This design was run with modified .lib files in place of the original ASAP7 PDK's. Gate delays, capacitances and power were changed (see the excerpt below), so these are not the results of the original ASAP7. The PDK's .lef, .gds and wire RC files are unchanged.

File: src/rtl/led_seq_ctrl.sv
`default_nettype none
// +----------------------------------------------------------------------+
// | Module   : led_seq_ctrl                                              |
// | Purpose  : Command-driven LED bar sequencer. Accepts mode/divider/   |
// |            repetition commands over valid/ready, runs a prescaler   |
// |            and steps the LED pattern on every tick.                 |
// | Options  : LED_SEQ_PWM_EN adds a cmd_duty port and 4-bit PWM         |
// |            dimming of the LED outputs.                              |
// | Revision : 1.0 - initial release                                     |
// +----------------------------------------------------------------------+
module led_seq_ctrl #(
  parameter int LED_W = 8,
  parameter int DIV_W = 27,
  parameter int REP_W = 8
) (
  input  logic             clk,
  input  logic             rst,
  input  logic             cmd_valid,
  output logic             cmd_ready,
  input  logic [2:0]       cmd_mode,
  input  logic [DIV_W-1:0] cmd_div,
  input  logic [REP_W-1:0] cmd_reps,
`ifdef LED_SEQ_PWM_EN
  input  logic [3:0]       cmd_duty,
`endif
  output logic [LED_W-1:0] led,
  output logic             tick,
  output logic             busy,
  output logic             done
);

  localparam logic [1:0] ST_IDLE = 2'd0;
  localparam logic [1:0] ST_LOAD = 2'd1;
  localparam logic [1:0] ST_RUN  = 2'd2;

  localparam logic [2:0] MODE_ROTL   = 3'd1;
  localparam logic [2:0] MODE_ROTR   = 3'd2;
  localparam logic [2:0] MODE_BOUNCE = 3'd3;
  localparam logic [2:0] MODE_BLINK  = 3'd4;

  localparam logic [DIV_W-1:0] DIV_ONE = DIV_W'(1);
  localparam logic [REP_W-1:0] REP_ONE = REP_W'(1);
  localparam logic [LED_W-1:0] PAT_ONE = LED_W'(1);

  logic [1:0]       state;
  logic [1:0]       state_nxt;
  logic [2:0]       mode;
  logic [DIV_W-1:0] div;
  logic [REP_W-1:0] reps;
  logic [LED_W-1:0] pattern;
  logic [DIV_W-1:0] presc;
  logic [REP_W-1:0] step_cnt;
  logic             dir;        // 0 = moving left (towards MSB), 1 = right

  logic             accept;
  logic [DIV_W-1:0] presc_last;
  logic             step_now;
  logic [REP_W-1:0] cnt_inc;
  logic             final_step;
  logic [LED_W-1:0] init_pat;
  logic [LED_W-1:0] next_pat;
  logic             next_dir;

  assign accept     = cmd_valid & cmd_ready;
  // A divider of 0 behaves like 1, so the terminal prescaler value is 0.
  assign presc_last = (div == '0) ? '0 : div - DIV_ONE;
  assign step_now   = (state == ST_RUN) && (presc == presc_last);
  assign cnt_inc    = step_cnt + REP_ONE;
  assign final_step = step_now && (reps != '0) && (cnt_inc == reps);

  // Initial pattern loaded in LOAD for the latched mode.
  always_comb begin
    init_pat = '0;
    case (mode)
      MODE_ROTL, MODE_ROTR, MODE_BOUNCE: init_pat = PAT_ONE;
      MODE_BLINK:                        init_pat = '1;
      default:                           init_pat = '0;
    endcase
  end

  // Pattern and bounce direction after one step.
  always_comb begin
    next_pat = pattern;
    next_dir = dir;
    case (mode)
      MODE_ROTL:  next_pat = {pattern[LED_W-2:0], pattern[LED_W-1]};
      MODE_ROTR:  next_pat = {pattern[0], pattern[LED_W-1:1]};
      MODE_BLINK: next_pat = ~pattern;
      MODE_BOUNCE: begin
        if (!dir) begin
          next_pat = pattern << 1;
          if (next_pat[LED_W-1]) next_dir = 1'b1;
        end else begin
          next_pat = pattern >> 1;
          if (next_pat[0]) next_dir = 1'b0;
        end
      end
      default:    next_pat = '0;
    endcase
  end

  // State register.
  always_ff @(posedge clk or posedge rst) begin
    if (rst) state <= ST_IDLE;
    else     state <= state_nxt;
  end

  // Next-state logic; a new command always wins over run completion.
  always_comb begin
    state_nxt = state;
    case (state)
      ST_IDLE: if (accept) state_nxt = ST_LOAD;
      ST_LOAD: state_nxt = ST_RUN;
      ST_RUN: begin
        if (accept)          state_nxt = ST_LOAD;
        else if (final_step) state_nxt = ST_IDLE;
      end
      default: state_nxt = ST_IDLE;
    endcase
  end

  // State-decoded handshake and status outputs.
  always_comb begin
    cmd_ready = (state != ST_LOAD);
    busy      = (state == ST_LOAD) || (state == ST_RUN);
  end

  // Command latch, prescaler, step counter, pattern and pulse outputs.
  always_ff @(posedge clk or posedge rst) begin
    if (rst) begin
      mode     <= '0;
      div      <= '0;
      reps     <= '0;
      pattern  <= '0;
      presc    <= '0;
      step_cnt <= '0;
      dir      <= 1'b0;
      tick     <= 1'b0;
      done     <= 1'b0;
    end else begin
      if (accept) begin
        mode <= cmd_mode;
        div  <= cmd_div;
        reps <= cmd_reps;
      end
      tick <= step_now;
      done <= final_step & ~accept;
      case (state)
        ST_LOAD: begin
          pattern  <= init_pat;
          presc    <= '0;
          step_cnt <= '0;
          dir      <= 1'b0;
        end
        ST_RUN: begin
          if (step_now) begin
            presc    <= '0;
            pattern  <= next_pat;
            dir      <= next_dir;
            step_cnt <= cnt_inc;
          end else begin
            presc <= presc + DIV_ONE;
          end
        end
        default: ;
      endcase
    end
  end

`ifdef LED_SEQ_PWM_EN
  logic [3:0] duty;
  logic [3:0] pwm_cnt;

  // Duty latch and free-running PWM counter.
  always_ff @(posedge clk or posedge rst) begin
    if (rst) begin
      duty    <= 4'd15;
      pwm_cnt <= 4'd0;
    end else begin
      pwm_cnt <= pwm_cnt + 4'd1;
      if (accept) duty <= cmd_duty;
    end
  end

  assign led = pattern & {LED_W{pwm_cnt <= duty}};
`else
  assign led = pattern;
`endif

endmodule
`default_nettype wire
File: config.mk
export PLATFORM = asap7
export DESIGN_NAME = led_seq_ctrl
export DESIGN_NICKNAME = d
export VERILOG_FILES = /design/src/rtl/led_seq_ctrl.sv
export SDC_FILE = /design/constraint.sdc
export NUM_CORES = 1
export LEC_CHECK = 0
export ABC_AREA = 0
export BUFFER_PORTS_ARGS = -buffer_cell BUFx2_ASAP7_75t_R
export CAP_MARGIN = 20
export CORE_AREA = 1.5 1.5 15.7 15.9
export CORNER = WC
export CTS_CLUSTER_SIZE = 40
export DETAILED_ROUTE_END_ITERATION = 6
export DIE_AREA = 0 0 17.2 17.4
export SLEW_MARGIN = 5
export SYNTH_ARGS = -nofsm -noshare
export SYNTH_HDL_FRONTEND = slang
export SYNTH_SLANG_ARGS = --single-unit
export WC_NLDM_LIB_FILES = /design/modified/asap7sc7p5t_AO_RVT_SS_nldm_211120.lib /design/modified/asap7sc7p5t_INVBUF_RVT_SS_nldm_220122.lib /design/modified/asap7sc7p5t_OA_RVT_SS_nldm_211120.lib /design/modified/asap7sc7p5t_SIMPLE_RVT_SS_nldm_211120.lib /design/modified/asap7sc7p5t_SEQ_RVT_SS_nldm_220123.lib
File: constraint.sdc
# times in ps, capacitances in fF
create_clock -name clk -period 3670 [get_ports clk]
set_input_delay 734 -clock clk [delete_from_list [all_inputs] [get_ports clk]]
set_output_delay 734 -clock clk [all_outputs]
set_load 10 [all_outputs]
File: asap7_excerpts/config.mk
# Some lines of asap7/config.mk
# A value set with ?= is a default, which the design's own settings replace.
export DONT_USE_CELLS          = *x1p*_ASAP7* *xp*_ASAP7*
export DONT_USE_CELLS          += SDF* ICG*
export MIN_ROUTING_LAYER       ?= M2
export MIN_CLK_ROUTING_LAYER   ?= M4
export MAX_ROUTING_LAYER       ?= M7
File: asap7_excerpts/tech.lef
# Some lines of asap7/lef/asap7_tech_1x_201209.lef
LAYER M2
  TYPE ROUTING ;
  DIRECTION HORIZONTAL ;
  WIDTH 0.018 ;
  PITCH 0.045 0.036 ;
END M2
LAYER M3
  TYPE ROUTING ;
  DIRECTION VERTICAL ;
  PITCH 0.036 ;
  WIDTH 0.018 ;
END M3
LAYER M4
  TYPE ROUTING ;
  DIRECTION HORIZONTAL ;
  PITCH 0.048 ;
  WIDTH 0.024 ;
END M4
LAYER M5
  TYPE ROUTING ;
  DIRECTION VERTICAL ;
  PITCH 0.048 ;
  WIDTH 0.024 ;
END M5
LAYER M6
  TYPE ROUTING ;
  DIRECTION HORIZONTAL ;
  PITCH 0.064 ;
  WIDTH 0.032 ;
END M6
LAYER M7
  TYPE ROUTING ;
  DIRECTION VERTICAL ;
  PITCH 0.064 ;
  WIDTH 0.032 ;
  TYPE ROUTING ;
  DIRECTION VERTICAL ;
END M7
# Some lines of asap7/lef/asap7sc7p5t_28_R_1x_220121a.lef
SITE asap7sc7p5t
  CLASS CORE ;
  SIZE 0.054 BY 0.270 ;
END asap7sc7p5t
File: asap7_excerpts/setRC.tcl
# Some lines of asap7/setRC.tcl
# Resistance in kohm and capacitance in fF, per um of wire. Final timing uses extracted values instead.
set_layer_rc -layer M2 -resistance 4.62311E-02 -capacitance 1.84542E-01
set_layer_rc -layer M3 -resistance 3.63251E-02 -capacitance 1.53955E-01
set_layer_rc -layer M4 -resistance 2.03083E-02 -capacitance 1.89434E-01
set_layer_rc -layer M5 -resistance 1.93005E-02 -capacitance 1.71593E-01
set_layer_rc -layer M6 -resistance 1.18619E-02 -capacitance 1.76146E-01
set_layer_rc -layer M7 -resistance 1.25311E-02 -capacitance 1.47030E-01
set_wire_rc -signal -resistance 3.23151E-02 -capacitance 1.73323E-01
set_wire_rc -clock -resistance 5.13971E-02 -capacitance 1.44549E-01
File: asap7_excerpts/modified/cells.lib
/* Modified .lib (not the original ASAP7 values) */
/* Excerpt of the modified library that the flow read. Cells: for some kinds of gate, the type with
   the most total area after synthesis (run 1). Some cells of the worst setup path after synthesis
   (run 1) are included. Delay tables are given for some arcs of that path, cut to the rows and
   columns near its slews and loads. Of an arc's conditions, only those that set its delay on the
   path are kept. The other tables are samples, cut to their first index points. Units and nominal
   conditions, the same in each file, are given once. Everything else is left out. */
/* /design/modified/asap7sc7p5t_AO_RVT_SS_nldm_211120.lib (modified) */
library (asap7sc7p5t_AO_RVT_SS_nldm_211120) {
  delay_model : table_lookup;
  capacitive_load_unit (1,ff);
  leakage_power_unit : "1pW";
  time_unit : "1ps";
  voltage_unit : "1V";
  input_threshold_pct_fall : 50;
  input_threshold_pct_rise : 50;
  nom_voltage : 0.63;
  output_threshold_pct_fall : 50;
  output_threshold_pct_rise : 50;
  slew_lower_threshold_pct_fall : 10;
  slew_lower_threshold_pct_rise : 10;
  slew_upper_threshold_pct_fall : 90;
  slew_upper_threshold_pct_rise : 90;
  lu_table_template (delay_template_7x7_x1) {
    variable_1 : input_net_transition;
    variable_2 : total_output_net_capacitance;
  }
  power_lut_template (power_template_7x7_x1) {
    variable_1 : input_transition_time;
    variable_2 : total_output_net_capacitance;
  }
  cell (AO21x1_ASAP7_75t_R) {
    area : 0.08748;
    leakage_power () {
      value : 1866.82;
    }
    pin (Y) {
      direction : output;
      function : "(A1 * A2) + (B)";
      internal_power () {
        related_pin : "B";
        when : "(!A1 * !A2)";
        rise_power (power_template_7x7_x1) {
          index_1 ("5, 10");
          index_2 ("0.72, 1.44, 2.88");
          values ( \
            "0.0635769, 0.0656625, 0.0672564", \
            "0.0617353, 0.0639016, 0.0656461" \
          );
        }
      }
    }
    pin (A1) {
      direction : input;
      capacitance : 0.550521;
      rise_capacitance : 0.550521;
      fall_capacitance : 0.542554;
    }
    pin (A2) {
      direction : input;
      capacitance : 0.56523;
      rise_capacitance : 0.564975;
      fall_capacitance : 0.56523;
    }
    pin (B) {
      direction : input;
      capacitance : 0.566181;
      rise_capacitance : 0.562115;
      fall_capacitance : 0.566181;
    }
  }
  cell (AO32x1_ASAP7_75t_R) {
    area : 0.11664;
    pin (Y) {
      direction : output;
      function : "(A1 * A2 * A3) + (B1 * B2)";
      timing () {
        related_pin : "B2";
        timing_sense : positive_unate;
        timing_type : combinational;
        when : "(A1 * A2 * !A3 * B1)";
        cell_rise (delay_template_7x7_x1) {
          index_1 ("10, 20");
          index_2 ("0.72, 1.44, 2.88");
          values ( \
            "43.2225, 50.9839, 64.2793", \
            "46.3794, 54.1498, 67.45" \
          );
        }
      }
    }
    pin (A1) {
      direction : input;
      capacitance : 0.499666;
      rise_capacitance : 0.496593;
      fall_capacitance : 0.499666;
    }
    pin (A2) {
      direction : input;
      capacitance : 0.409654;
      rise_capacitance : 0.409654;
      fall_capacitance : 0.406784;
    }
    pin (A3) {
      direction : input;
      capacitance : 0.461335;
      rise_capacitance : 0.461335;
      fall_capacitance : 0.457247;
    }
    pin (B1) {
      direction : input;
      capacitance : 0.444469;
      rise_capacitance : 0.444469;
      fall_capacitance : 0.444218;
    }
    pin (B2) {
      direction : input;
      capacitance : 0.399211;
      rise_capacitance : 0.399211;
      fall_capacitance : 0.394727;
    }
  }
}
/* /design/modified/asap7sc7p5t_INVBUF_RVT_SS_nldm_220122.lib (modified) */
library (asap7sc7p5t_INVBUF_RVT_SS_nldm_211120) {
  lu_table_template (delay_template_7x7_x1) {
    variable_1 : input_net_transition;
    variable_2 : total_output_net_capacitance;
  }
  power_lut_template (power_template_7x7_x1) {
    variable_1 : input_transition_time;
    variable_2 : total_output_net_capacitance;
  }
  cell (BUFx2_ASAP7_75t_R) {
    area : 0.0729;
    leakage_power () {
      value : 2244.22;
    }
    pin (Y) {
      direction : output;
      function : "A";
      timing () {
        related_pin : "A";
        timing_sense : positive_unate;
        timing_type : combinational;
        cell_rise (delay_template_7x7_x1) {
          index_1 ("5, 10");
          index_2 ("1.44, 2.88, 5.76");
          values ( \
            "22.6986, 27.6255, 36.6098", \
            "24.4629, 29.4118, 38.3037" \
          );
        }
      }
      internal_power () {
        related_pin : "A";
        rise_power (power_template_7x7_x1) {
          index_1 ("5, 10");
          index_2 ("1.44, 2.88");
          values ( \
            "0.156105, 0.163215", \
            "0.153947, 0.160819" \
          );
        }
      }
    }
    pin (A) {
      direction : input;
      capacitance : 0.400135;
      rise_capacitance : 0.400135;
      fall_capacitance : 0.400036;
    }
  }
  cell (INVx1_ASAP7_75t_R) {
    area : 0.04374;
    leakage_power () {
      value : 1230.45;
    }
    pin (Y) {
      direction : output;
      function : "!A";
      timing () {
        related_pin : "A";
        timing_sense : negative_unate;
        timing_type : combinational;
        cell_rise (delay_template_7x7_x1) {
          index_1 ("5, 10, 20");
          index_2 ("0.72, 1.44, 2.88");
          values ( \
            "10.5322, 15.5007, 25.3114", \
            "12.4078, 17.4106, 27.2326", \
            "16.1226, 21.2305, 31.0745" \
          );
        }
      }
    }
    pin (A) {
      direction : input;
      capacitance : 0.428287;
      rise_capacitance : 0.428287;
      fall_capacitance : 0.427803;
    }
  }
}
/* /design/modified/asap7sc7p5t_OA_RVT_SS_nldm_211120.lib (modified) */
library (asap7sc7p5t_OA_RVT_SS_nldm_211120) {
  lu_table_template (delay_template_7x7_x1) {
    variable_1 : input_net_transition;
    variable_2 : total_output_net_capacitance;
  }
  cell (OA21x2_ASAP7_75t_R) {
    area : 0.10206;
    leakage_power () {
      value : 3294.3;
    }
    pin (Y) {
      direction : output;
      function : "(A1 * B) + (A2 * B)";
      timing () {
        related_pin : "A1";
        timing_sense : positive_unate;
        timing_type : combinational;
        cell_rise (delay_template_7x7_x1) {
          index_1 ("5, 10, 20");
          index_2 ("1.44, 2.88");
          values ( \
            "50.7315, 60.4792", \
            "53.3037, 63.0648", \
            "59.1036, 68.8182" \
          );
        }
      }
    }
    pin (A1) {
      direction : input;
      capacitance : 0.374494;
      rise_capacitance : 0.371082;
      fall_capacitance : 0.374494;
    }
    pin (A2) {
      direction : input;
      capacitance : 0.396335;
      rise_capacitance : 0.396335;
      fall_capacitance : 0.395766;
    }
    pin (B) {
      direction : input;
      capacitance : 0.388074;
      rise_capacitance : 0.388074;
      fall_capacitance : 0.383649;
    }
  }
}
/* /design/modified/asap7sc7p5t_SIMPLE_RVT_SS_nldm_211120.lib (modified) */
library (asap7sc7p5t_SIMPLE_RVT_SS_nldm_211120) {
  lu_table_template (delay_template_7x7_x1) {
    variable_1 : input_net_transition;
    variable_2 : total_output_net_capacitance;
  }
  cell (AND3x1_ASAP7_75t_R) {
    area : 0.08748;
    leakage_power () {
      value : 2382.32;
    }
    pin (Y) {
      direction : output;
      function : "(A * B * C)";
      timing () {
        related_pin : "A";
        timing_sense : positive_unate;
        timing_type : combinational;
        cell_rise (delay_template_7x7_x1) {
          index_1 ("5, 10");
          index_2 ("0.72, 1.44");
          values ( \
            "55.3407, 65.408", \
            "57.4297, 67.4376" \
          );
        }
      }
    }
    pin (A) {
      direction : input;
      capacitance : 0.510261;
      rise_capacitance : 0.508753;
      fall_capacitance : 0.510261;
    }
    pin (B) {
      direction : input;
      capacitance : 0.475354;
      rise_capacitance : 0.475354;
      fall_capacitance : 0.466845;
    }
    pin (C) {
      direction : input;
      capacitance : 0.474619;
      rise_capacitance : 0.474619;
      fall_capacitance : 0.464466;
    }
  }
  cell (NAND2x1_ASAP7_75t_R) {
    area : 0.08748;
    leakage_power () {
      value : 1244.28;
    }
    pin (Y) {
      direction : output;
      function : "(!A) + (!B)";
      timing () {
        related_pin : "A";
        timing_sense : negative_unate;
        timing_type : combinational;
        cell_rise (delay_template_7x7_x1) {
          index_1 ("5, 10, 20");
          index_2 ("0.72, 1.44, 2.88");
          values ( \
            "17.0587, 22.4678, 33.058", \
            "18.9325, 24.388, 35.0222", \
            "22.9641, 28.3865, 39.021" \
          );
        }
      }
    }
    pin (A) {
      direction : input;
      capacitance : 0.869405;
      rise_capacitance : 0.869405;
      fall_capacitance : 0.838875;
    }
    pin (B) {
      direction : input;
      capacitance : 0.868977;
      rise_capacitance : 0.868891;
      fall_capacitance : 0.868977;
    }
  }
  cell (NOR2x1_ASAP7_75t_R) {
    area : 0.08748;
    leakage_power () {
      value : 1393.11;
    }
    pin (Y) {
      direction : output;
      function : "(!A * !B)";
      timing () {
        related_pin : "A";
        timing_sense : negative_unate;
        timing_type : combinational;
        cell_rise (delay_template_7x7_x1) {
          index_1 ("5, 10, 20");
          index_2 ("0.72, 1.44");
          values ( \
            "15.897, 21.1981", \
            "17.7576, 23.098", \
            "20.9785, 26.3589" \
          );
        }
      }
    }
    pin (A) {
      direction : input;
      capacitance : 0.667546;
      rise_capacitance : 0.648295;
      fall_capacitance : 0.667546;
    }
    pin (B) {
      direction : input;
      capacitance : 0.678514;
      rise_capacitance : 0.678514;
      fall_capacitance : 0.677291;
    }
  }
  cell (OR3x1_ASAP7_75t_R) {
    area : 0.08748;
    leakage_power () {
      value : 1153.67;
    }
    pin (Y) {
      direction : output;
      function : "(A) + (B) + (C)";
      timing () {
        related_pin : "C";
        timing_sense : positive_unate;
        timing_type : combinational;
        cell_fall (delay_template_7x7_x1) {
          index_1 ("40, 80");
          index_2 ("0.72, 1.44, 2.88, 5.76");
          values ( \
            "86.933, 96.5281, 112.184, 139.187", \
            "97.1992, 107.17, 123.206, 150.47" \
          );
        }
      }
    }
    pin (A) {
      direction : input;
      capacitance : 0.565654;
      rise_capacitance : 0.565654;
      fall_capacitance : 0.564892;
    }
    pin (B) {
      direction : input;
      capacitance : 0.52623;
      rise_capacitance : 0.519438;
      fall_capacitance : 0.52623;
    }
    pin (C) {
      direction : input;
      capacitance : 0.526767;
      rise_capacitance : 0.517565;
      fall_capacitance : 0.526767;
    }
  }
  cell (OR5x1_ASAP7_75t_R) {
    area : 0.11664;
    pin (Y) {
      direction : output;
      function : "(A) + (B) + (C) + (D) + (E)";
      timing () {
        related_pin : "E";
        timing_sense : positive_unate;
        timing_type : combinational;
        cell_fall (delay_template_7x7_x1) {
          index_1 ("20, 40, 80, 160");
          index_2 ("1.44, 2.88, 5.76");
          values ( \
            "140.583, 160.029, 191.473", \
            "145.941, 165.439, 196.844", \
            "154.901, 174.318, 205.783", \
            "166.201, 186.316, 218.539" \
          );
        }
      }
    }
    pin (A) {
      direction : input;
      capacitance : 0.49755;
      rise_capacitance : 0.49755;
      fall_capacitance : 0.495405;
    }
    pin (B) {
      direction : input;
      capacitance : 0.447781;
      rise_capacitance : 0.441358;
      fall_capacitance : 0.447781;
    }
    pin (C) {
      direction : input;
      capacitance : 0.44619;
      rise_capacitance : 0.437828;
      fall_capacitance : 0.44619;
    }
    pin (D) {
      direction : input;
      capacitance : 0.447508;
      rise_capacitance : 0.437659;
      fall_capacitance : 0.447508;
    }
    pin (E) {
      direction : input;
      capacitance : 0.48582;
      rise_capacitance : 0.474953;
      fall_capacitance : 0.48582;
    }
  }
  cell (TIEHIx1_ASAP7_75t_R) {
    area : 0.04374;
    leakage_power () {
      value : 1.48965;
    }
    pin (H) {
      direction : output;
      function : "1";
    }
  }
  cell (XNOR2x2_ASAP7_75t_R) {
    area : 0.16038;
    leakage_power () {
      value : 5739.93;
    }
    pin (Y) {
      direction : output;
      function : "(A * B) + (!A * !B)";
      timing () {
        related_pin : "B";
        timing_sense : negative_unate;
        timing_type : combinational;
        when : "!A";
        cell_rise (delay_template_7x7_x1) {
          index_1 ("20, 40, 80");
          index_2 ("1.44, 2.88");
          values ( \
            "49.5878, 55.1309", \
            "55.5496, 61.1022", \
            "63.8251, 69.3621" \
          );
        }
      }
    }
    pin (A) {
      direction : input;
      capacitance : 0.721753;
      rise_capacitance : 0.721102;
      fall_capacitance : 0.721753;
    }
    pin (B) {
      direction : input;
      capacitance : 0.687033;
      rise_capacitance : 0.687033;
      fall_capacitance : 0.618918;
    }
  }
}
/* /design/modified/asap7sc7p5t_SEQ_RVT_SS_nldm_220123.lib (modified) */
library (asap7sc7p5t_SEQ_RVT_SS_nldm_220123) {
  lu_table_template (delay_template_7x7) {
    variable_1 : input_net_transition;
    variable_2 : total_output_net_capacitance;
  }
  power_lut_template (passive_power_template_7x1) {
    variable_1 : input_transition_time;
  }
  cell (DFFASRHQNx1_ASAP7_75t_R) {
    area : 0.37908;
    leakage_power () {
      value : 5085.58;
    }
    pin (QN) {
      direction : output;
      function : "IQN";
      timing () {
        related_pin : "CLK";
        timing_sense : non_unate;
        timing_type : rising_edge;
        cell_fall (delay_template_7x7) {
          index_1 ("5, 10");
          index_2 ("1.44, 2.88, 5.76");
          values ( \
            "98.6682, 114.283, 136.888", \
            "100.707, 116.325, 138.915" \
          );
        }
      }
    }
    pin (CLK) {
      direction : input;
      capacitance : 0.377564;
      rise_capacitance : 0.377564;
      fall_capacitance : 0.377055;
      internal_power () {
        when : "(!D * !RESETN * !SETN * !QN)";
        rise_power (passive_power_template_7x1) {
          index_1 ("5, 10, 20");
          values ( \
            "0.263212, 0.261263, 0.258175" \
          );
        }
      }
    }
    pin (D) {
      direction : input;
      capacitance : 0.459196;
      rise_capacitance : 0.459196;
      fall_capacitance : 0.453873;
    }
    pin (RESETN) {
      direction : input;
      capacitance : 0.612502;
      rise_capacitance : 0.612502;
      fall_capacitance : 0.609927;
    }
    pin (SETN) {
      direction : input;
      capacitance : 0.892977;
      rise_capacitance : 0.892977;
      fall_capacitance : 0.892533;
    }
    ff (IQN,IQNN) {
      clear : "!SETN";
      clocked_on : "CLK";
      next_state : "!D";
      preset : "!RESETN";
    }
  }
}
The following results are with the modified .lib, not the original.
The excerpt's cells in the synthesized netlist (run 1)
{"cell": "DFFASRHQNx1", "n": 86, "total_area_um2": 32.601}
{"cell": "BUFx2", "n": 83, "total_area_um2": 6.051}
{"cell": "AO21x1", "n": 61, "total_area_um2": 5.336}
{"cell": "XNOR2x2", "n": 33, "total_area_um2": 5.293}
{"cell": "OA21x2", "n": 49, "total_area_um2": 5.001}
{"cell": "AND3x1", "n": 44, "total_area_um2": 3.849}
{"cell": "NAND2x1", "n": 43, "total_area_um2": 3.762}
{"cell": "INVx1", "n": 79, "total_area_um2": 3.455}
{"cell": "OR3x1", "n": 24, "total_area_um2": 2.100}
{"cell": "AO32x1", "n": 13, "total_area_um2": 1.516}
{"cell": "NOR2x1", "n": 7, "total_area_um2": 0.612}
{"cell": "OR5x1", "n": 4, "total_area_um2": 0.467}
{"cell": "TIEHIx1", "n": 1, "total_area_um2": 0.044}
{"cell": "types not in the excerpt (20)", "n": 157, "total_area_um2": 19.071}
{"cell": "all cells", "n": 684, "total_area_um2": 89.157}

Worst setup path after synthesis (run 1), arc by arc
No wires, ideal clock.
{"block": "synth_path_start", "kind": "register to register", "launch_clk_at_ps": 0.0}
{"cell": "DFFASRHQNx1", "pins": "CLK to QN", "edge_in_out": "rise to fall", "in_slew_ps": 0.0, "fanout": 6, "load_fF": 3.35, "arc_delay_ps": 116.0, "out_arrival_ps": 116.0}
{"cell": "OR4x1", "pins": "D to Y", "edge_in_out": "fall to fall", "in_slew_ps": 71.0, "fanout": 4, "load_fF": 2.08, "arc_delay_ps": 135.8, "out_arrival_ps": 251.7}
{"cell": "OR5x1", "pins": "D to Y", "edge_in_out": "fall to fall", "in_slew_ps": 64.6, "fanout": 5, "load_fF": 2.43, "arc_delay_ps": 163.8, "out_arrival_ps": 415.5}
{"cell": "OR4x1", "pins": "D to Y", "edge_in_out": "fall to fall", "in_slew_ps": 77.9, "fanout": 4, "load_fF": 1.87, "arc_delay_ps": 134.9, "out_arrival_ps": 550.4}
{"cell": "OR3x1", "pins": "C to Y", "edge_in_out": "fall to fall", "in_slew_ps": 60.9, "fanout": 3, "load_fF": 1.63, "arc_delay_ps": 104.2, "out_arrival_ps": 654.6}
{"cell": "OR4x1", "pins": "D to Y", "edge_in_out": "fall to fall", "in_slew_ps": 50.1, "fanout": 4, "load_fF": 1.83, "arc_delay_ps": 127.6, "out_arrival_ps": 782.2}
{"cell": "OR5x1", "pins": "E to Y", "edge_in_out": "fall to fall", "in_slew_ps": 59.2, "fanout": 4, "load_fF": 2.02, "arc_delay_ps": 158.1, "out_arrival_ps": 940.3}
{"cell": "OR3x1", "pins": "C to Y", "edge_in_out": "fall to fall", "in_slew_ps": 70.7, "fanout": 4, "load_fF": 1.97, "arc_delay_ps": 110.6, "out_arrival_ps": 1050.9}
{"cell": "OR3x1", "pins": "C to Y", "edge_in_out": "fall to fall", "in_slew_ps": 56.5, "fanout": 1, "load_fF": 0.62, "arc_delay_ps": 89.8, "out_arrival_ps": 1140.7}
{"cell": "XNOR2x2", "pins": "B to Y", "edge_in_out": "fall to rise", "in_slew_ps": 32.7, "fanout": 1, "load_fF": 0.40, "arc_delay_ps": 49.4, "out_arrival_ps": 1190.0}
{"cell": "AO32x1", "pins": "B2 to Y", "edge_in_out": "rise to rise", "in_slew_ps": 13.6, "fanout": 1, "load_fF": 0.46, "arc_delay_ps": 41.5, "out_arrival_ps": 1231.6}
{"block": "synth_path_end", "arrival_ps": 1231.6, "required_ps": 3629.0, "setup_slack_ps": 2397.4}

The following results are with the modified .lib, not the original.
==> results of run 1 <==
state kept, by name (all words and copies together) (netlist names):
name / flops
reps: 8
presc: 27
state: 2
tick: 1
mode: 3
led: 8
dir: 1
div: 27
done: 1
step_cnt: 8
cells in the mapped netlist:
cell,instances
DFFASRHQNx1,86
BUFx2,83
INVx1,79
AO21x1,61
OA21x2,49
AND3x1,44
NAND2x1,43
AND4x1,33
XNOR2x2,33
OR3x1,24
AND2x2,19
OAI22x1,14
AO32x1,13
OAI21x1,13
XOR2x2,13
AND5x1,9
AOI21x1,9
OR2x2,8
AO221x1,7
NOR2x1,7
OA211x2,6
OR4x1,6
AOI22x1,4
NAND3x1,4
OR5x1,4
NOR3x1,3
AOI211x1,2
AOI221x1,2
OA22x2,2
AO22x1,1
AO31x2,1
AO33x2,1
TIEHIx1,1
power by group:
group,total (mW),switching (mW),internal (mW)
clock network,0.0120,0.00672,0.00524
logic,0.0169,0.00852,0.00739
registers,0.0261,0.00315,0.0228
per-layer routing:
layer | up-vias | global-route usage (%) | routed length, microns
M1 | 2410 | - | -
M2 | 3634 | 17.9 | 773
M3 | 335 | 14.3 | 875
M4 | 45 | 2.01 | 131
M5 | 0 | 1.54 | 39
M6 | 0 | 0 | 0
M7 | - | 0 | 0
stage by stage:
step / instances / utilization (%) / hold slack, ps / setup slack (ps)
2_1_floorplan: 769 / - / 110 / 2397
3_3_place_gp: 850 / 47.5 / 118 / 2169
3_5_place_dp: 850 / 47.5 / 120 / 2145
4_1_cts: 866 / 48.3 / 119 / 2139
5_1_grt: 868 / 48.4 / 125 / 2187
6_report: 868 / 48.4 / 119 / 2240
cell families (layout without fill, tap and decap cells):
| logic type | count (synthesis) | in the layout | share of synthesized area (%) |
|---|---|---|---|
| compound gates | 185 | 185 | 22.8 |
| xor+xnor | 46 | 46 | 8.27 |
| buf+inv | 162 | 157 | 10.7 |
| flops | 86 | 86 | 36.6 |
| other cells | 1 | 86 | 0.0491 |
| simple gates | 204 | 204 | 21.7 |
worst max-delay path: stages, from the launching register on:
cell         delay [ps]
DFFASRHQNx1         146
AND4x1              190
AND5x1              174
BUFx3                50
BUFx3                34
AND3x1               80
XNOR2x2              70
OA21x2               64
OAI22x1              38
AND4x1              144
AND4x1              229
AND4x1              133
AO21x1               40
worst max path at each step:
stage | to | startpoint | cells after the start | slack (ps)
2_1_floorplan | presc[26]$_DFFE_PP0P_ | presc[1]$_DFFE_PP0P_ | 10 | 2397
3_3_place_gp | step_cnt[4]$_DFFE_PP0P_ | div[0]$_DFFE_PP0P_ | 11 | 2169
3_5_place_dp | step_cnt[4]$_DFFE_PP0P_ | div[0]$_DFFE_PP0P_ | 11 | 2145
4_1_cts | step_cnt[4]$_DFFE_PP0P_ | div[0]$_DFFE_PP0P_ | 11 | 2139
5_1_grt | step_cnt[4]$_DFFE_PP0P_ | div[0]$_DFFE_PP0P_ | 12 | 2187
6_report | step_cnt[4]$_DFFE_PP0P_ | div[0]$_DFFE_PP0P_ | 12 | 2240
layout make-up:
class                      count  area (sq um)
sequential                    86          32.6
tap                          104          3.03
clock buffer                  12          1.18
multi-input combinational    435          47.0
timing repair buffer          62          4.67
clock inverter                 4         0.321
inverter                      79          3.48
tie                           86          3.76
fill                        1088           103
==> summary.txt, run 1 <==
Hold Crit Endpoint -> dir$_DFFE_PP0P_
Placer Congestion -> 0.564
Origin of the critical flop-to-flop path -> div[0]$_DFFE_PP0P_
Final min period -> 1430 ps
Port bufs -> 52
Critical Path End Type -> flop
Max cap viols -> 0
Tcrit/Tclk final -> 39.0%
Crit Path Max Fanout -> 14
Synth Register Bits -> 86
Starting Density -> 44.9%
Global route total overflow -> 0
Clock sinks -> 86
H-tree levels -> 3
Worst setup SP type -> flop
Detail Route Antenna Nets -> 0
WL final -> 1820 microns
Layout Skew -> 6.86 ps
Sequential cell area fraction in the yosys report -> 36.6%
DIE AREA -> 299 sq um
Rel. slew slack -> 6.23%
Power Density -> 573 nW/um^2
DR pass1 iterations -> 4
Total I/O pin count -> 53
Synth warnings -> 1
Die Height -> 17.4 microns
Most frequent cells in the layout -> 86 x DFFASRHQNx1, 86 x TIEHIx1, 78 x INVx1
CTS Hold Bufs -> 0
Top cells by area, synth -> DFFASRHQNx1 37%, BUFx2 6.8%, AO21x1 6.0%, XNOR2x2 5.9%, OA21x2 5.6%
Largest net degree at the start of global routing -> 65
Max VDD drop -> 0.178 mV
Area delta synth->final -> 7.73%
CTS tree -> built
Design area -> 96.1 sq um
Cell count after synthesis -> 684
Root buffer cell -> BUFx4
First-pass GRT wire length -> 2890 microns
Via/cell ratio -> 7.40
Slew Limit Fails -> 0
DP Area -> 94.4 sq um
Setup CP Type -> flop to flop
Post-DP HPWL -> 1370 microns
RSZ-0062 raised after global routing -> no
Worst slew pin tran -> 300 ps
Top cell type's share of synthesized area -> 36.6%
Share of post-route cells with drive strength above 1 -> 27.6%
P_leak -> 1260 nW
Final setup fails -> 0
Num CTS Buffers -> 9
Resized Gates After CTS -> 0
Die Wd -> 17.2 microns
Fin nets -> 800
Post-CTS setup buffers -> 0
Total Power -> 0.0550 mW
DR iter-0 viols -> 183
Worst-skew pair later-pin latency -> 85 ps
Core ar. -> 199 sq um
Tot GR Track Use -> 7.33%
Mean post-synth cell area -> 0.130 sq um
FP Rows -> 52
FMAX -> 0.699 GHz
Vias in the first global route -> 5,671
Reg-to-reg endpoint -> step_cnt[4]$_DFFE_PP0P_
Routed len/inst -> 2.10 microns
Hold Crit Depth -> 1
Hold wc startpoint -> dir$_DFFE_PP0P_
Yosys cell types -> 33
Fin. Hold Viols -> 0
Worst Path Arrival -> 1483 ps
Cell area after synthesis -> 89.2 sq um
Diodes inserted -> 0
Worst hold path class -> flop to flop
Path depth of the worst reg2reg path -> 12
Synth area leader -> DFFASRHQNx1
Worst-path clk slew -> 36 ps
FF-to-FF setup slack -> 2240 ps
Vias after detailed routing -> 6,424
Critical path data required time -> 3723 ps
Clock buffer depth -> 2
TNS Setup -> 0 ps
DR DRC count -> 0
Status -> complete, no violations
Note: power is estimated with default switching activity, not from simulation.
==> inputs of run 2 (changes only) <==
--- a/config.mk
+++ b/config.mk
@@ -5,14 +5,15 @@
 export SDC_FILE = /design/constraint.sdc
 export NUM_CORES = 1
 export LEC_CHECK = 0
-export ABC_AREA = 0
+export ABC_AREA = 1
 export BUFFER_PORTS_ARGS = -buffer_cell BUFx2_ASAP7_75t_R
 export CAP_MARGIN = 20
-export CORE_AREA = 1.5 1.5 15.7 15.9
+export CORE_AREA = 1.5 1.5 16.8 17
 export CORNER = WC
 export CTS_CLUSTER_SIZE = 40
 export DETAILED_ROUTE_END_ITERATION = 6
-export DIE_AREA = 0 0 17.2 17.4
+export DIE_AREA = 0 0 18.3 18.5
+export PLACE_DENSITY = 0.66
 export SLEW_MARGIN = 5
 export SYNTH_ARGS = -nofsm -noshare
 export SYNTH_HDL_FRONTEND = slang
==> constraint.sdc (replaced) <==
# times in ps, capacitances in fF
create_clock -name clk -period 1200 [get_ports clk]
set_input_delay 240 -clock clk [delete_from_list [all_inputs] [get_ports clk]]
set_output_delay 240 -clock clk [all_outputs]
set_load 10 [all_outputs]
The following results are with the modified .lib, not the original.
==> run 2 against run 1 <==
Effect of this change:
- hold slack lost 21 ps
- first-iteration DRC count shrank 4.4%
- flip-flop and latch count is the same
- sequential share of layout area shrank 5.3 points
- fmax grew 45%
- critical path depth grew 5
- synthesized area grew 15%
- global-route usage shrank 0.70 points
- register-to-register slack lost 2000 ps
- synthesized cell count grew 13%
- wire length grew 0.88%
- highest routed layer unchanged
==> summary.txt, run 2 <==
Worst-path clk slew -> 39 ps (was 36 ps)
Worst hold path class -> flop to flop (unchanged)
Global route total overflow -> 0 (unchanged)
Most used cell, CP -> NAND2x1 (was AND4x1)
Post-synth ARST share -> 100% (unchanged)
Post-CTS setup buffers -> 0 (unchanged)
Rel. slew slack -> 31.8% (was 6.23%)
Worst Path Arrival -> 1033 ps (was 1483 ps)
Detail Route Antenna Nets -> 0 (unchanged)
Share of post-route cells with drive strength above 1 -> 21.2% (was 27.6%)
Die Wd -> 18.3 microns (was 17.2 microns)
Dominant synthesized flop cell -> DFFASRHQNx1 (unchanged)
DR iter-0 viols -> 175 (was 183)
Status -> complete, no violations (unchanged)
RSZ-0062 raised after global routing -> no (unchanged)
P_leak -> 1390 nW (was 1260 nW)
Worst-skew pair later-pin latency -> 87 ps (was 85 ps)
FP Rows -> 56 (was 52)
Port bufs -> 52 (unchanged)
Most frequent cells in the layout -> 168 x NOR2x1, 110 x NAND2x1, 91 x INVx1 (was 86 x DFFASRHQNx1, 86 x TIEHIx1, 78 x INVx1)
Crit Path Max Fanout -> 25 (was 14)
FMAX -> 1.01 GHz (was 0.699 GHz)
CTS Hold Bufs -> 0 (unchanged)
DIE AREA -> 339 sq um (was 299 sq um)
Slowest cell on the critical path -> DFFASRHQNx1 (was AND4x1)
Critical path data required time -> 1245 ps (was 3723 ps)
WL M2 -> 776 microns (was 773 microns)
CP Buf/Inv Count -> 2 (unchanged)
Placer Congestion -> 0.571 (was 0.564)
Cell count after synthesis -> 776 (was 684)
Routed len/inst -> 1.79 microns (was 2.10 microns)
Final setup fails -> 0 (unchanged)
Post-DP HPWL -> 1460 microns (was 1370 microns)
Total I/O pin count -> 53 (unchanged)
Top cells by area, synth -> DFFASRHQNx1 32%, NOR2x1 14%, XOR2x2 10%, NAND2x1 9.4%, NOR3x1 6.1% (was DFFASRHQNx1 37%, BUFx2 6.8%, AO21x1 6.0%, XNOR2x2 5.9%, OA21x2 5.6%)
Synth area leader -> DFFASRHQNx1 (unchanged)
Fin nets -> 948 (was 800)
CP top delay family -> simple AND/OR/NAND/NOR gates (unchanged)
TNS Setup -> 0 ps (unchanged)
Max cap viols -> 0 (unchanged)
Die Height -> 18.5 microns (was 17.4 microns)
Power Density -> 2110 nW/um^2 (was 573 nW/um^2)
Max VDD drop -> 0.854 mV (was 0.178 mV)
Worst slew pin tran -> 218 ps (was 300 ps)
Vias in the first global route -> 5,885 (was 5,671)
Top-count cell post-synth -> NOR2x1 (was DFFASRHQNx1)
Final min period -> 988 ps (was 1430 ps)
Cell area after synthesis -> 103 sq um (was 89.2 sq um)
Synth Register Bits -> 86 (unchanged)
Top cell type's share of synthesized area -> 31.7% (was 36.6%)
Resized Gates After CTS -> 0 (unchanged)
WL final -> 1840 microns (was 1820 microns)
Most instantiated cells after synthesis -> 168 x NOR2x1, 110 x NAND2x1, 92 x INVx1 (was 86 x DFFASRHQNx1, 83 x BUFx2, 79 x INVx1)
Root buffer cell -> BUFx4 (unchanged)
M4 Wirelength -> 115 microns (was 131 microns)
Diodes inserted -> 0 (unchanged)
Area delta synth->final -> 10.6% (was 7.73%)
Num CTS Buffers -> 9 (unchanged)
Fin. Hold Viols -> 0 (unchanged)
Core ar. -> 231 sq um (was 199 sq um)
Setup CP Type -> flop to flop (unchanged)
Starting Density -> 44.5% (was 44.9%)
Via/cell ratio -> 6.33 (was 7.40)
Worst-path cell chain -> NAND2x2 > NOR2x2 > NAND2x2 > NOR2x2 > NAND2x2 > INVx8 > NOR2x2 > NAND2x1 > NAND2x1 > NOR2x1 > NAND2x1 > NOR2x1 > NAND2x1 > NOR2x1 > AOI21x1 > INVx6 > OAI21x1 (was AND4x1 > AND5x1 > BUFx3 > BUFx3 > AND3x1 > XNOR2x2 > OA21x2 > OAI22x1 > AND4x1 > AND4x1 > AND4x1 > AO21x1)
Tot GR Track Use -> 6.62% (was 7.33%)
Largest net degree at the start of global routing -> 78 (was 65)
Sequential cell area fraction in the yosys report -> 31.7% (was 36.6%)
CTS tree -> built (unchanged)
Critical Path End Type -> flop (unchanged)
M3 WL -> 900 microns (was 875 microns)
Synth warnings -> 1 (unchanged)
Clock buffer depth -> 2 (unchanged)
Mean post-synth cell area -> 0.133 sq um (was 0.130 sq um)
H-tree levels -> 3 (unchanged)
Yosys cell types -> 35 (was 33)
Regs by FF count -> div x27, presc x27 (unchanged)
Commonest non-fill, non-tap cell in the layout -> NOR2x1
DR pass1 iterations -> 2 (was 4)
Vias after detailed routing -> 6,477 (was 6,424)
Clock sinks -> 86 (unchanged)
Worst setup SP type -> flop (unchanged)
Tcrit/Tclk final -> 82.3% (was 39.0%)
Slew Limit Fails -> 0 (unchanged)
Delay of the slowest cell on the worst path -> 137 ps (was 229 ps)
First-pass GRT wire length -> 2950 microns (was 2890 microns)
Utilization after layout -> 49.3% (was 48.4%)
DR DRC count -> 0 (unchanged)
Layout Skew -> 6.77 ps (was 6.86 ps)
[run 2: cell count changes in the layout (fill, tap and decap cells not counted), moves of 30 or more]
cell / delta
NOR3x1: +36
OA21x2: -47
NOR2x1: +161
NAND2x1: +67
AND3x1: -34
XOR2x2: +52
AND4x1: -30
[run 2: metal layers]
metal	GRT usage, %	part of all wire (%)
M4	1.50	6.3
M2	15.8	42
M7	0	0
M6	0	0
M3	13.4	49
M5	1.53	2.3
[run 2: cells by family (layout without fill, tap and decap cells)]
group | after synthesis | in the layout | synth area share [%]
compound gates | 111 | 111 | 11.3
buf+inv | 117 | 168 | 6.53
flops | 86 | 86 | 31.7
xor+xnor | 80 | 80 | 12.5
other cells | 1 | 86 | 0.0425
simple gates | 381 | 381 | 38.0
[run 2: where the power goes]
group          total (mW)  switching, mW  internal [mW]
Sequential         0.0889         0.0116         0.0770
Combinational       0.114         0.0655         0.0470
Clock              0.0382         0.0227         0.0155
[run 2: final cells by class]
class	count	area, sq um
clock buffers	10	0.991
clock inverters	6	1.06
fillers	1306	117
inverters	97	4.49
multi-input cells	572	63.5
flip-flops and latches	86	32.6
well taps	112	3.27
tie cells	86	3.76
repair buffers	55	4.11
[run 2: worst paths after layout]
check                                   startpoint  slack, ps  cells past startpoint                 endpoint
setup / recovery                div[0]$_DFFE_PP0P_        212                     17  step_cnt[1]$_DFFE_PP0P_
hold / removal             step_cnt[5]$_DFFE_PP0P_         98                      1  step_cnt[5]$_DFFE_PP0P_
setup reg to reg                div[0]$_DFFE_PP0P_        212                     17  step_cnt[1]$_DFFE_PP0P_
hold reg to reg            step_cnt[5]$_DFFE_PP0P_         98                      1  step_cnt[5]$_DFFE_PP0P_
max in group asynchronous                      rst        841                      3     presc[5]$_DFFE_PP0P_
min in group asynchronous                      rst        177                      2      reps[3]$_DFFE_PP0P_
[run 2: stage by stage]
step           cells  instance area, sq um  power (mW)  hold WS, ps  setup WS (ps)
2_1_floorplan    861                   107       0.190         93.5            381
3_3_place_gp    1008                   112       0.204         98.0            235
3_5_place_dp    1008                   112       0.205         97.2            221
4_1_cts         1024                   114       0.242         98.8            215
5_1_grt         1024                   114       0.250          105            165
6_report        1024                   114       0.241         97.6            212
